File: src/rtl/shared_acc_pkg.sv
// Shared definitions for the shared accumulator arbiter: FSM state encoding,
// operation encoding and the round-robin index helpers used by the arbiter.
// Optional feature macro (used by shared_acc_reg): SHARED_ACC_SAT_EN.
package shared_acc_pkg;

  typedef enum logic [1:0] {
    IDLE = 2'd0,
    EXEC = 2'd1,
    HOLD = 2'd2
  } state_t;

  localparam logic OP_ADD = 1'b0;
  localparam logic OP_CLR = 1'b1;

  // Index vectors are sized for the largest supported requester count.
  localparam int MAX_REQ = 8;
  localparam int IDX_W   = 3;

  // First set request at or above ptr, wrapping at n; returns ptr if none.
  function automatic logic [IDX_W-1:0] rr_pick(input logic [MAX_REQ-1:0] rq,
                                               input logic [IDX_W-1:0]   ptr,
                                               input int                 n);
    logic             found;
    logic [IDX_W-1:0] cand;
    rr_pick = ptr;
    found   = 1'b0;
    for (int k = 0; k < MAX_REQ; k++) begin
      cand = IDX_W'((int'(ptr) + k) % n);
      if ((k < n) && !found && rq[cand]) begin
        rr_pick = cand;
        found   = 1'b1;
      end
    end
  endfunction

  // Pointer position just after the last winner, wrapping at n.
  function automatic logic [IDX_W-1:0] rr_next_idx(input logic [IDX_W-1:0] idx,
                                                   input int               n);
    rr_next_idx = IDX_W'((int'(idx) + 1) % n);
  endfunction

endpackage

File: src/rtl/shared_acc_reg.sv
// Clearable W-bit accumulate cell with sticky overflow flag.
// SHARED_ACC_SAT_EN defined: adds saturate at 2^W-1; otherwise they wrap.
// Either way ovf records any add that did not fit and holds until cleared.
module shared_acc_reg
  import shared_acc_pkg::*;
#(
  parameter int W = 8
) (
  input  logic         clk,
  input  logic         RST,
  input  logic         clr,
  input  logic         add_en,
  input  logic [W-1:0] addend,
  output logic [W-1:0] acc,
  output logic         ovf
);

  logic [W:0] add_res;

  // Returns {overflow_flag, result} for one unsigned accumulate step.
  function automatic logic [W:0] acc_add(input logic [W-1:0] a,
                                         input logic [W-1:0] b);
    logic [W:0] s;
    s = {1'b0, a} + {1'b0, b};
`ifdef SHARED_ACC_SAT_EN
    if (s[W]) begin
      acc_add = {1'b1, {W{1'b1}}};
    end else begin
      acc_add = s;
    end
`else
    acc_add = s;
`endif
  endfunction

  assign add_res = acc_add(acc, addend);

  // Accumulator register: clear beats add, overflow is sticky.
  always_ff @(posedge clk or posedge RST) begin
    if (RST) begin
      acc <= '0;
      ovf <= 1'b0;
    end else if (clr) begin
      acc <= '0;
      ovf <= 1'b0;
    end else if (add_en) begin
      acc <= add_res[W-1:0];
      ovf <= ovf | add_res[W];
    end
  end

endmodule

File: src/rtl/shared_acc_arbiter.sv
// Round-robin arbiter sharing one accumulator among N_REQ requesters over a
// four-phase req/gnt handshake. One operation is applied per grant.
// Optional feature macro (consumed by shared_acc_reg): SHARED_ACC_SAT_EN.
module shared_acc_arbiter
  import shared_acc_pkg::*;
#(
  parameter int N_REQ = 4,
  parameter int W     = 8
) (
  input  logic               clk,
  input  logic               RST,
  input  logic               CLR,
  input  logic [N_REQ-1:0]   req,
  input  logic [N_REQ-1:0]   op,
  input  logic [N_REQ*W-1:0] data,
  output logic [N_REQ-1:0]   gnt,
  output logic               busy,
  output logic [W-1:0]       acc,
  output logic               ovf
);

  state_t             state, state_n;
  logic [IDX_W-1:0]   ptr, ptr_n;
  logic [IDX_W-1:0]   win_idx, win_n;
  logic [IDX_W-1:0]   pick_idx;
  logic [N_REQ-1:0]   gnt_n;
  logic [MAX_REQ-1:0] req_ext;
  logic               latch_en;
  logic               op_sel, op_l;
  logic [W-1:0]       data_sel, data_l;
  logic               exec_cmt, clr_cmd, add_cmd;

  // Widen the request vector so the package search handles any N_REQ.
  always_comb begin
    req_ext = '0;
    for (int i = 0; i < N_REQ; i++) begin
      req_ext[i] = req[i];
    end
  end

  assign pick_idx = rr_pick(req_ext, ptr, N_REQ);

  // Operand mux for the requester that wins arbitration this cycle.
  always_comb begin
    op_sel   = OP_ADD;
    data_sel = '0;
    for (int i = 0; i < N_REQ; i++) begin
      if (IDX_W'(i) == pick_idx) begin
        op_sel   = op[i];
        data_sel = data[i*W +: W];
      end
    end
  end

  // Next-state, pointer, winner and grant decisions.
  always_comb begin
    state_n  = state;
    ptr_n    = ptr;
    win_n    = win_idx;
    gnt_n    = gnt;
    latch_en = 1'b0;
    case (state)
      IDLE: begin
        if (|req) begin
          win_n    = pick_idx;
          latch_en = 1'b1;
          state_n  = EXEC;
        end
      end
      EXEC: begin
        for (int i = 0; i < N_REQ; i++) begin
          gnt_n[i] = (IDX_W'(i) == win_idx);
        end
        state_n = HOLD;
      end
      HOLD: begin
        // A winner that already dropped req during EXEC exits here too,
        // which yields its one-cycle grant.
        if (!req_ext[win_idx]) begin
          gnt_n   = '0;
          ptr_n   = rr_next_idx(win_idx, N_REQ);
          state_n = IDLE;
        end
      end
      default: begin
        gnt_n   = '0;
        state_n = IDLE;
      end
    endcase
  end

  // Control registers; an asynchronous reset aborts any transaction.
  always_ff @(posedge clk or posedge RST) begin
    if (RST) begin
      state   <= IDLE;
      ptr     <= '0;
      win_idx <= '0;
      gnt     <= '0;
    end else begin
      state   <= state_n;
      ptr     <= ptr_n;
      win_idx <= win_n;
      gnt     <= gnt_n;
    end
  end

  // Operand latch: captured at arbitration, later input changes are ignored.
  always_ff @(posedge clk) begin
    if (latch_en) begin
      op_l   <= op_sel;
      data_l <= data_sel;
    end
  end

  assign busy     = (state != IDLE);
  assign exec_cmt = (state == EXEC);
  // CLR wins over a same-cycle commit; the grant sequence still proceeds.
  assign clr_cmd  = CLR | (exec_cmt & (op_l == OP_CLR));
  assign add_cmd  = exec_cmt & (op_l == OP_ADD) & ~CLR;

  shared_acc_reg #(
    .W (W)
  ) u_acc (
    .clk    (clk),
    .RST    (RST),
    .clr    (clr_cmd),
    .add_en (add_cmd),
    .addend (data_l),
    .acc    (acc),
    .ovf    (ovf)
  );

endmodule

File: config.mk
export PLATFORM = ihp-sg13g2
export DESIGN_NAME = shared_acc_arbiter
export DESIGN_NICKNAME = d
export VERILOG_FILES = /design/src/rtl/shared_acc_pkg.sv /design/src/rtl/shared_acc_reg.sv /design/src/rtl/shared_acc_arbiter.sv
export SDC_FILE = /design/constraint.sdc
export NUM_CORES = 1
export LEC_CHECK = 0
export BUFFER_PORTS_ARGS = -buffer_cell sg13g2_buf_2
export CORE_MARGIN = 22
export CORE_UTILIZATION = 42
export DETAILED_ROUTE_END_ITERATION = 12
export PLACE_DENSITY = 0.7
export SKIP_LAST_GASP = 1
export SLEW_MARGIN = 25
export SYNTH_ARGS = -nofsm -noshare
export SYNTH_HDL_FRONTEND = slang
export SYNTH_SLANG_ARGS = --single-unit
File: constraint.sdc
create_clock -name clk -period 1.9 [get_ports clk]
set_input_delay 0.095 -clock clk [delete_from_list [all_inputs] [get_ports clk]]
set_output_delay 0.095 -clock clk [all_outputs]
set_load 0.005 [all_outputs]
Word level (Yosys, flattened, before mapping). Index checks and enable logic that the tools add are counted.

Output and inout bits: 14. Register bits: 30. Logic and storage cells: 97.

Magnitude comparators: 5. Bitwise logic cells: 13. Multiplexer cells: 36. Equal/unequal tests: 10. Reductions and logical operators: 20. Add/subtract/negate cells: 5.

Operators by type and width (count): $mux W8 (6); $lt A3 B4 Y1 const B (4); $mux W1 (16); $bmux W1 S3 (4); $eq A2 B3 Y1 const A (4); $mux W3 (4); $pmux W4 S3 (1); $add A8 B8 Y9 (1); $reduce_and A2 Y1 (4); $reduce_or A2 Y1 (4); $eq A1 B3 Y1 const A (2); $logic_not A3 Y1 (2); $pmux W2 S3 (1); $add A2 B1 Y2 const B (2); $add A2 B2 Y2 const B (2); $and A1 B1 Y1 const A (4); $lt A2 B4 Y1 const B (1); $mux W2 (2); $mux W4 (1); $ne A2 B2 Y1 const B (2); $not A1 Y1 (4); $reduce_bool A2 Y1 (2); $reduce_or A4 Y1 (1); $and A1 B1 Y1 (3); other kinds (7) (12).

Depth between registers and ports, before layout. Gate-level depths: netlist of the first run.

Word-level depth: 18. Mapped depth: 7. Depth with buffers taken out: 6.

Cells and area by module. From an unflattened synthesis of the first run, not the netlist that was laid out.

Cell total of the unflattened synthesis: 248. Area, all modules: 3592.3 um2.

Modules (own cells, without submodules): shared_acc_arbiter (instances 1, cells each 147, seq. area each 930.8 um2, area each 2206.2 um2); shared_acc_reg (instances 1, cells each 101, seq. area each 440.9 um2, area each 1386.1 um2).

Least setup slack after synthesis of the first run. OpenSTA, ideal clock, no wires.

Path type: register -> register. Start: register u_acc.acc[0]. End: register u_acc.ovf. Required time: 1783 ps. Cell stages (with the launch flop): 7. Arrival: 1162 ps. Setup time: 117 ps. Period minus slack after synthesis: 1279 ps. Setup slack: 621 ps. Path buffers: 0. Cell sequence: dfrbpq_1 -> nand3_1 -> a221oi_1 -> o21ai_1 -> and2_1 -> a221oi_1 -> a21o_1.

Word-level cells in the longest chain between the ends: 4.

RTL lines: start: declaration (RTL line shared_acc_reg.sv:14) `output logic [W-1:0] acc,`; start signal: assignment (RTL line shared_acc_reg.sv:47) `acc <= add_res[W-1:0];`; $add A8 B8 Y9 (RTL line shared_acc_reg.sv:24) `s = {1'b0, a} + {1'b0, b};`; $or A1 B1 Y1 (RTL line shared_acc_reg.sv:48) `ovf <= ovf | add_res[W];`; $mux W1 (RTL line shared_acc_reg.sv:46) `end else if (add_en) begin`; $mux W1 (RTL line shared_acc_reg.sv:43) `end else if (clr) begin`; end signal: assignment (RTL line shared_acc_reg.sv:48); end: declaration (RTL line shared_acc_reg.sv:15) `output logic ovf`.

No other way between the ends. The select of a mux whose other input is x is not followed. A chain may end at the register's enable or synchronous reset.

Worst setup path after layout of the first run.
Start: register u_acc.acc[0]. End: register u_acc.acc[7].

Word-level cells in the longest chain between the ends: 3.

RTL lines (RTL line): $add A8 B8 Y9 (shared_acc_reg.sv:24); $mux W8 (shared_acc_reg.sv:46); $mux W8 (shared_acc_reg.sv:43).

No other way between the ends. The select of a mux whose other input is x is not followed.

==> impl_metrics.json, run 1 <==
{
  "nets": 328,
  "post-route-period-util_pct": 77.2,
  "clkLatencyLatePin_ns": 0.20,
  "worstMarginPinSlew_ns": 0.452,
  "cap_violations": 0,
  "power_density_nw_per_um2": 631,
  "wl_metal2_um": 3270,
  "std_cell_rows": 23,
  "seq_area_frac_synth_pct": 39.5,
  "ys_types": 28,
  "hold_class": "in2reg",
  "cts_tree": "done",
  "antenna_found_initial": 0,
  "dpl_worst_slack_ns": 0.459,
  "gp_congestion": 0.585,
  "synth_top_area_share_pct": 39.5,
  "fin_setup_tns_ns": 0,
  "clockBufferDepth": 2,
  "syn-mean-instance-area_um2": 16.5,
  "dp_hpwl_um": 5660,
  "setup.worst_path.class": "reg2reg",
  "hold_ws_ns": 0.0303,
  "fin_crit_ns": 1.47,
  "wl_per_cell_um": 24.3,
  "io_buffers": 56,
  "drive_gt1_share_pct": 21.9,
  "clk_pin_slew_ns": 0.05,
  "syn_area_um2": 3470,
  "hold_path_depth": 2,
  "clock.fmax_ghz": 0.682,
  "hold_buffers": 0,
  "mostFrequentLayoutCells": "56 x buf_2, 28 x dfrbpq_1, 26 x o21ai_1, 19 x inv_1, 18 x nand2_1",
  "grt_pass1_wl_um": 10500,
  "start_util_pct": 44.0,
  "drt-vias-per-instance": 5.80,
  "cp-end-kind": "register",
  "fill_cells": 460,
  "rr_worst_depth": 6,
  "layout_commonest_cell": "buf_2",
  "leakage_uw": 0.254,
  "multiInputGateArea_um2": 1930,
  "worst_slack_ns": 0.433,
  "htreeDepth": 2,
  "clock-root-buffer": "buf_4",
  "r2r-start": "u_acc.acc[0]$_DFFE_PP0P_",
  "syn_to_final_growth_pct": 18.8,
  "start_kind": "register",
  "critPathArrivalTime_ns": 1.53,
  "grt_max_degree": 9,
  "hold_start": "CLR",
  "cts_buffers": 5,
  "fin_util_pct": 52.2,
  "postRouteAntennaNets": 0,
  "first_pass_iters": 4,
  "ys_ff_latch": 28,
  "grt_overflow": 0,
  "setup_violations": 0,
  "grt_pass1_vias": 1723,
  "slew_headroom_pct": 82.0,
  "yosys_warnings": 1,
  "register_area_um2": 1370,
  "drt_wl_total_um": 6890,
  "die_x_um": 135,
  "die_y_um": 135,
  "syn_inst": 210,
  "post-route-drc-count": 0,
  "cts_resized": 0,
  "diodes": 0,
  "grt_usage_pct": 5.27,
  "drv_fanout": 0,
  "synth_area_leaders": "dfrbpq_1 40%, mux4_1 11%, mux2_1 6.8%, o21ai_1 6.8%, nand2_1 3.8%",
  "vias": 1640,
  "cts_setup_buffers": 0,
  "startpoint": "u_acc.acc[0]$_DFFE_PP0P_",
  "rsz0062_at_grt": "no",
  "wl_metal3_um": 3560,
  "hold_viol": 0,
  "wl_metal4_um": 54,
  "dieArea_um2": 18200,
  "skew_ns": 0.00800,
  "required_ns": 1.96,
  "clock_sinks": 28,
  "drv_slew": 0,
  "num_io_pins": 57,
  "drtIter0Drc": 53,
  "status": "completed",
  "max-vdd-ir-drop_mv": 4.13,
  "yosys.area.top_type": "dfrbpq_1",
  "core_region_area_um2": 7890,
  "critical_path_peak_fanout": 7,
  "taps": 0
}
[critical path: stages, from the launching register on]
cell and delay [ns]:
dfrbpq_1 0.25, nand3_1 0.16, a221oi_1 0.27, o21ai_1 0.25, a21oi_2 0.16, a221oi_1 0.11
a221oi_1 0.14
[where the power goes]
group	switching [uW]	internal, uW
logic	470	602
registers	187	1120
clock network	121	97.5
total	779	1820
[per-stage QoR]
stage | instances | total power (uW) | instance area [um2]
after floorplan | 218 | 2130 | 3530
after global placement | 278 | 2390 | 4050
after detailed placement | 278 | 2400 | 4050
after CTS | 283 | 2620 | 4120
after global routing | 283 | 2760 | 4120
final | 283 | 2600 | 4120
[worst paths after layout]
| kind | to | slack (ns) |
|---|---|---|
| worst min-delay path | u_acc.acc[0]$_DFFE_PP0P_ | 0.03 |
| max in group asynchronous | win_idx[1]$_DFFE_PP0P_ | 1.41 |
| worst max-delay path | u_acc.acc[7]$_DFFE_PP0P_ | 0.43 |
| worst max register to register | u_acc.acc[7]$_DFFE_PP0P_ | 0.43 |
| min in group asynchronous | gnt[1]$_DFFE_PP0P_ | 0.18 |
| worst min register to register | gnt[1]$_DFFE_PP0P_ | 0.32 |
[routing by layer]
layer | up-vias | global-route usage (%) | share of wire [%]
Metal5 | - | 0 | 0
Metal4 | 0 | 0 | 0.78
Metal3 | 10 | 9.69 | 52
Metal2 | 705 | 11.6 | 48
Metal1 | 925 | - | -
[Yosys cell counts, drive strengths merged]
cell,count
and3,5
and2,10
xnor2,3
nand3b,2
nor2b,5
inv,19
dfrbpq,28
mux2,13
or2,1
nor4,1
mux4,10
nor3,6
a22oi,3
or3,2
buf,6
xor2,4
a21o,8
nor2,11
tiehi,1
a21oi,11
nand2,18
nand3,6
nand2b,3
a221oi,8
o21ai,26
[area by class of cell]
class,instances,area share [%]
Clock buffer,5,1.76
Timing Repair Buffer,66,14.1
Inverter,19,2.51
Tie cell,9,1.59
Multi-Input combinational cell,156,46.8
Sequential cell,28,33.3
[registers in the layout, summed over array words and instances (netlist names)]
| register | cells |
|---|---|
| data_l | 8 |
| gnt | 4 |
| op_l | 1 |
| ptr | 2 |
| state | 2 |
| u_acc.acc | 8 |
| u_acc.ovf | 1 |
| win_idx | 2 |
[cells by family after synthesis]
| logic type | Yosys count | share of synthesized area, % |
|---|---|---|
| other | 1 | 0.209 |
| muxes | 23 | 17.8 |
| and+or+nand+nor | 70 | 17.8 |
| buffers and inverters | 25 | 4.71 |
| xor gates and xnor gates | 7 | 2.93 |
| DFF | 28 | 39.5 |
| AOI/OAI and AO/OA | 56 | 17.0 |
Note: power is estimated with default switching activity, not from simulation.
==> inputs of run 2 (changes only) <==
- PLACE_DENSITY: 0.7 -> 0.72
- clock period: 1.9 -> 1.17 ns (I/O delays scaled with it)
==> run 2 against run 1 <==
The flow now finishes with violations (negative setup slack). Core utilization increased by 5.1 points. Via count increased by 13%. Register-to-register slack got worse by 0.47 ns. Clock-buffer cell count increased by 2. Combinational power increased by 100%. Cell area increased by 9.7%. Die area unchanged. Worst setup slack got worse by 0.47 ns.
==> impl_metrics.json, run 2 (synthesis gave the netlist of run 1 again) <==
{
  "grt_overflow": 0,
  "htreeDepth": 2,
  "drt_wl_total_um": 7720,
  "postRouteAntennaNets": 0,
  "fill_cells": 453,
  "clock-root-buffer": "buf_4",
  "clock_power_share_pct": 8.4,
  "die_x_um": 135,
  "rsz0062_at_grt": "yes",
  "cap_violations": 0,
  "grt_usage_pct": 5.78,
  "syn_to_final_growth_pct": 30.3,
  "start_util_pct": 44.0,
  "critical_path_peak_fanout": 6,
  "slew_headroom_pct": 90.9,
  "wl_metal3_um": 3430,
  "clock_sinks": 28,
  "worst_slack_ns": -0.0317,
  "wl_metal4_um": 129,
  "setup.worst_path.class": "reg2reg",
  "post-route-period-util_pct": 103,
  "layout_commonest_cell": "buf_2",
  "core_region_area_um2": 7890,
  "leakage_uw": 0.233,
  "violations": "negative setup slack",
  "post-route-drc-count": 0,
  "dieArea_um2": 18200,
  "vias": 1848,
  "cp-end-kind": "register",
  "drtIter0Drc": 71,
  "diodes": 0,
  "skew_ns": 0.00636,
  "wl_per_cell_um": 23.8,
  "cts_tree": "done",
  "io_buffers": 56,
  "finalPower_uw": 4620,
  "switchingPower_uw": 1410,
  "drv_slew": 0,
  "intPower_uw": 3210,
  "taps": 0,
  "drt-vias-per-instance": 5.70,
  "grt_pass1_wl_um": 11600,
  "clk_pin_slew_ns": 0.05,
  "drv_fanout": 0,
  "hold_viol": 0,
  "first_pass_iters": 4,
  "die_y_um": 135,
  "top_regs": "data_l: 8 flops, u_acc.acc: 8 flops, gnt: 4 flops",
  "hold_ws_ns": 0.181,
  "gp_congestion": 0.551,
  "max-vdd-ir-drop_mv": 8.00,
  "std_cell_rows": 23,
  "clkLatencyLatePin_ns": 0.20,
  "start_kind": "register",
  "drive_gt1_share_pct": 26.2,
  "grt_max_degree": 9,
  "dp_hpwl_um": 6280,
  "required_ns": 1.25,
  "grt_pass1_vias": 1861,
  "nets": 367,
  "fin_crit_ns": 1.20,
  "p_sw_share_pct": 30.5,
  "status": "complete, but fails checks",
  "p_seq_share_pct": 44.8,
  "power_frac_comb_pct": 46.8,
  "antenna_found_initial": 0,
  "hold_class": "in2async",
  "clockBufferDepth": 2,
  "power_density_nw_per_um2": 1020,
  "dpl_worst_slack_ns": -0.0136,
  "wl_metal2_um": 4160,
  "cts_buffers": 5,
  "critPathArrivalTime_ns": 1.29,
  "mostFrequentLayoutCells": "64 x buf_2, 38 x buf_1, 26 x o21ai_1, 21 x dfrbpq_1, 18 x nand2_1",
  "worstMarginPinSlew_ns": 0.229,
  "clock.fmax_ghz": 0.832,
  "setup_violations": 5,
  "num_io_pins": 57
}
run 2: cell count changes in the layout (fill, tap and decap cells not counted), sizes merged:
| cell | previous run | this run |
|---|---|---|
| dlygate4sd3 | 0 | 1 |
| buf | 71 | 111 |
run 2: per-stage QoR:
| step | area [um2] | TNS, ns | std cells | util [%] |
|---|---|---|---|---|
| 3_5_place_dp | 4340 | -0.0212 | 311 | 55.0 |
| 6_report | 4520 | -0.0686 | 324 | 57.3 |
| 5_1_grt | 4520 | -0.603 | 324 | 57.3 |
| 2_1_floorplan | 3540 | -0.125 | 218 | - |
| 3_3_place_gp | 4340 | 0 | 311 | 55.0 |
| 4_1_cts | 4460 | -0.0525 | 320 | 56.5 |
run 2: worst max-delay path, cell delays in order (launching register included):
cell	delay (ns)
dfrbpq_2	0.21
nand3_1	0.09
a221oi_1	0.21
o21ai_1	0.10
buf_2	0.12
and2_1	0.09
a221oi_1	0.14
a21o_1	0.13
run 2: final timing paths:
kind,depth (start not counted),start,slack [ns],to
worst max-delay path,7,u_acc.acc[0]$_DFFE_PP0P_,-0.03,u_acc.ovf$_DFFE_PP0P_
max in group asynchronous,3,RST,0.77,gnt[2]$_DFFE_PP0P_
worst max register to register,7,u_acc.acc[0]$_DFFE_PP0P_,-0.03,u_acc.ovf$_DFFE_PP0P_
worst min-delay path,2,RST,0.18,ptr[0]$_DFFE_PP0P_
worst min register to register,2,gnt[2]$_DFFE_PP0P_,0.32,gnt[2]$_DFFE_PP0P_
min in group clk,3,data[22],0.20,data_l[6]$_DFFE_PP_
run 2: cell type report:
cell class / count / area [um2] / share of cell area, %
multi-input combinational: 156 / 1940 / 42.9
sequential: 28 / 1380 / 30.6
timing repair buffer: 105 / 934 / 20.7
inverter: 19 / 111 / 2.45
clock buffer: 7 / 87.1 / 1.93
tie: 9 / 65.3 / 1.45
run 2: repair_timing:
item	CTS	global route
hold buffers	1	0
resized for setup	1	11
setup endpoints to repair	8	14
hold endpoints to repair	1	0
pin swaps	4	7
setup buffers	1	4
run 2: layer usage:
layer   part of all wire (%)  vias to the layer above  GRT usage, %
Metal1                     -                     1007             -
Metal2                    54                      804          14.7
Metal3                    44                       37          9.12
Metal4                   1.7                        0             0
Metal5                     0                        -             0
run 2: power groups by stage:
stage	combinational (uW)	clock [uW]	sequential, uW
2_1_floorplan	1420	0	2060
3_3_place_gp	2060	0	2070
3_5_place_dp	2090	0	2080
4_1_cts	2120	396	2060
5_1_grt	2360	428	2110
6_report	2160	387	2070
==> inputs of run 3 (changes only) <==
- ABC_AREA: default -> 1
- HOLD_SLACK_MARGIN: default -> 0.06
==> run 3 against run 2 <==
The run still ends with negative setup slack unresolved. Area after synthesis grew 3.8%. Core utilization grew 0.27 points. Synthesized cell count grew 35%. Global-route usage grew 0.56 points. Hold slack lost 0.10 ns. Cell area grew 6.5%. Critical path depth grew 5. Sequential cell count is the same. Wire length grew 4.8%. Critical endpoint is now data_l[1]$_DFFE_PP_. Largest cell class unchanged.
==> impl_metrics.json, run 3 <==
{
  "required_ns": 1.24,
  "fill_cells": 502,
  "taps": 0,
  "clock_sinks": 28,
  "post-route-drc-count": 0,
  "ys_types": 27,
  "dp_cells": 395,
  "hold_class": "in2reg",
  "clock.fmax_ghz": 0.649,
  "rsz0062_at_grt": "yes",
  "syn_inst": 284,
  "drv_fanout": 0,
  "htreeDepth": 2,
  "std_cell_rows": 24,
  "yosys.area.top_type": "dfrbpq_1",
  "dpl_worst_slack_ns": -0.363,
  "drt-vias-per-instance": 5.15,
  "stdcell_area_um2": 4810,
  "synth_commonest_cells": "75 x nand2_1, 35 x nand3_1, 28 x dfrbpq_1",
  "slew_headroom_pct": 92.1,
  "start_kind": "register",
  "instances_no_fill": 416,
  "synth_area_leaders": "dfrbpq_1 38%, nand2_1 15%, nand3_1 8.8%, nor2b_1 5.5%, a21oi_1 4.0%",
  "start_util_pct": 43.1,
  "num_io_pins": 57,
  "first_pass_iters": 4,
  "postPlaceCellArea_um2": 4520,
  "hold_path_depth": 3,
  "grt_usage_pct": 6.34,
  "cp-end-kind": "register",
  "clk_pin_slew_ns": 0.05,
  "yosys_warnings": 1,
  "syn_area_um2": 3600,
  "drive_gt1_share_pct": 28.6,
  "status": "complete, but fails checks",
  "setup.worst_path.class": "reg2reg",
  "worst_slack_ns": -0.371,
  "drv_slew": 0,
  "grt_max_degree": 9,
  "io_buffers": 56,
  "syn-mean-instance-area_um2": 12.7,
  "die_y_um": 137,
  "mostFrequentLayoutCells": "61 x buf_2, 60 x buf_1, 59 x nand2_1, 35 x nand3_1, 29 x nand2_2",
  "hold_ws_ns": 0.0800,
  "critPathArrivalTime_ns": 1.61,
  "cap_violations": 0,
  "grt_pass1_wl_um": 13100,
  "hold_buffers": 0,
  "skew_ns": 0.00467,
  "clock-root-buffer": "buf_4",
  "regToRegSetupSlack_ns": -0.37,
  "die_x_um": 137,
  "ys_ff_latch": 28,
  "grt_overflow": 0,
  "clkLatencyLatePin_ns": 0.19,
  "worstMarginPinSlew_ns": 0.198,
  "seq_area_frac_synth_pct": 38.1,
  "hold_viol": 0,
  "critical_path_peak_fanout": 8,
  "violations": "negative setup slack",
  "cts_tree": "done",
  "dieArea_um2": 18700,
  "clockBufferDepth": 2,
  "diodes": 0,
  "layout_commonest_cell": "buf_2",
  "cts_buffers": 5,
  "setup_violations": 14,
  "dp_hpwl_um": 6530,
  "synthFlopType": "dfrbpq_1",
  "rr_worst_depth": 12,
  "post-route-period-util_pct": 132,
  "nets": 461,
  "synth.most_common_cell": "nand2_1",
  "fin_crit_ns": 1.54,
  "grt_pass1_vias": 2260,
  "gp_congestion": 0.562,
  "core_region_area_um2": 8360,
  "syn_to_final_growth_pct": 33.7,
  "postRouteAntennaNets": 0,
  "drtIter0Drc": 119,
  "vias": 2141,
  "drt_wl_total_um": 8090,
  "synth_top_area_share_pct": 38.1,
  "top_regs": "data_l: 8 flops, u_acc.acc: 8 flops, gnt: 4 flops",
  "wl_per_cell_um": 19.5,
  "antenna_found_initial": 0
}
## run 3: cell count changes in the layout (fill, tap and decap cells not counted), moves of 10 or more
cell and delta:
mux4_1 -10, nand3_1 +29, nor2b_1 +18, o21ai_1 -11, and2_1 -10, mux2_1 -13, nand2_2 +29, buf_1 +22
nand2_1 +41
## run 3: through the flow
stage | TNS (ns) | util (%)
floorplan | -0.833 | -
global placement | -2.19 | 54.1
detailed placement | -3.52 | 54.1
CTS | -3.01 | 57.8
global route | -5.11 | 57.6
finish | -3.55 | 57.6
## run 3: metal layers
layer	track usage, %	up-vias	wire (um)
Metal3	9.57	32	3560
Metal5	0	-	0
Metal1	-	1190	-
Metal2	16.6	919	4340
Metal4	0.0782	0	188
## run 3: area by class of cell
class	instances	area, um2	area share [%]
Timing Repair Buffer	125	1080	22.5
Sequential cell	28	1380	28.7
Multi-Input combinational cell	226	2070	42.9
Tie cell	9	65.3	1.36
Inverter	23	145	3.02
Clock buffer	5	72.6	1.51
## run 3: worst max-delay path, stage by stage (launching register included)
cell and delay, ns:
dfrbpq_2 0.20, buf_8 0.09, xor2_1 0.12, nand2_2 0.06, nand2_2 0.07, nor2_2 0.08
nand3_1 0.16, nand3_1 0.09, nand2_2 0.15, nor2_2 0.17, a21oi_2 0.09, nor2b_1 0.08
nor2b_1 0.05
## run 3: kinds of logic after synthesis
group / Yosys count / share of synthesized area (%)
AND/OR/NAND/NOR: 183 / 42.9
AO/OA/AOI/OAI: 34 / 8.82
buffers and inverters: 29 / 6.35
flip-flops: 28 / 38.1
XOR/XNOR: 9 / 3.63
other: 1 / 0.202
## run 3: final timing paths
check | startpoint | end
max | ptr[0]$_DFFE_PP0P_ | data_l[1]$_DFFE_PP_
min | CLR | u_acc.acc[0]$_DFFE_PP0P_
max reg2reg | ptr[0]$_DFFE_PP0P_ | data_l[1]$_DFFE_PP_
min reg2reg | gnt[1]$_DFFE_PP0P_ | gnt[1]$_DFFE_PP0P_
max in group asynchronous | RST | state[1]$_DFFE_PP0P_
min in group asynchronous | RST | u_acc.ovf$_DFFE_PP0P_
## run 3: repair_timing
| action | in CTS | in global routing |
|---|---|---|
| pin swaps | 10 | 12 |
| endpoints found under the setup margin | 15 | 18 |
| setup buffers | 26 | 5 |
| resized for setup | 15 | 12 |
Power of run 3 is left out: the tool's default activity adds up to more than one toggle a clock period on the data nets, which glitch-free logic cannot reach.
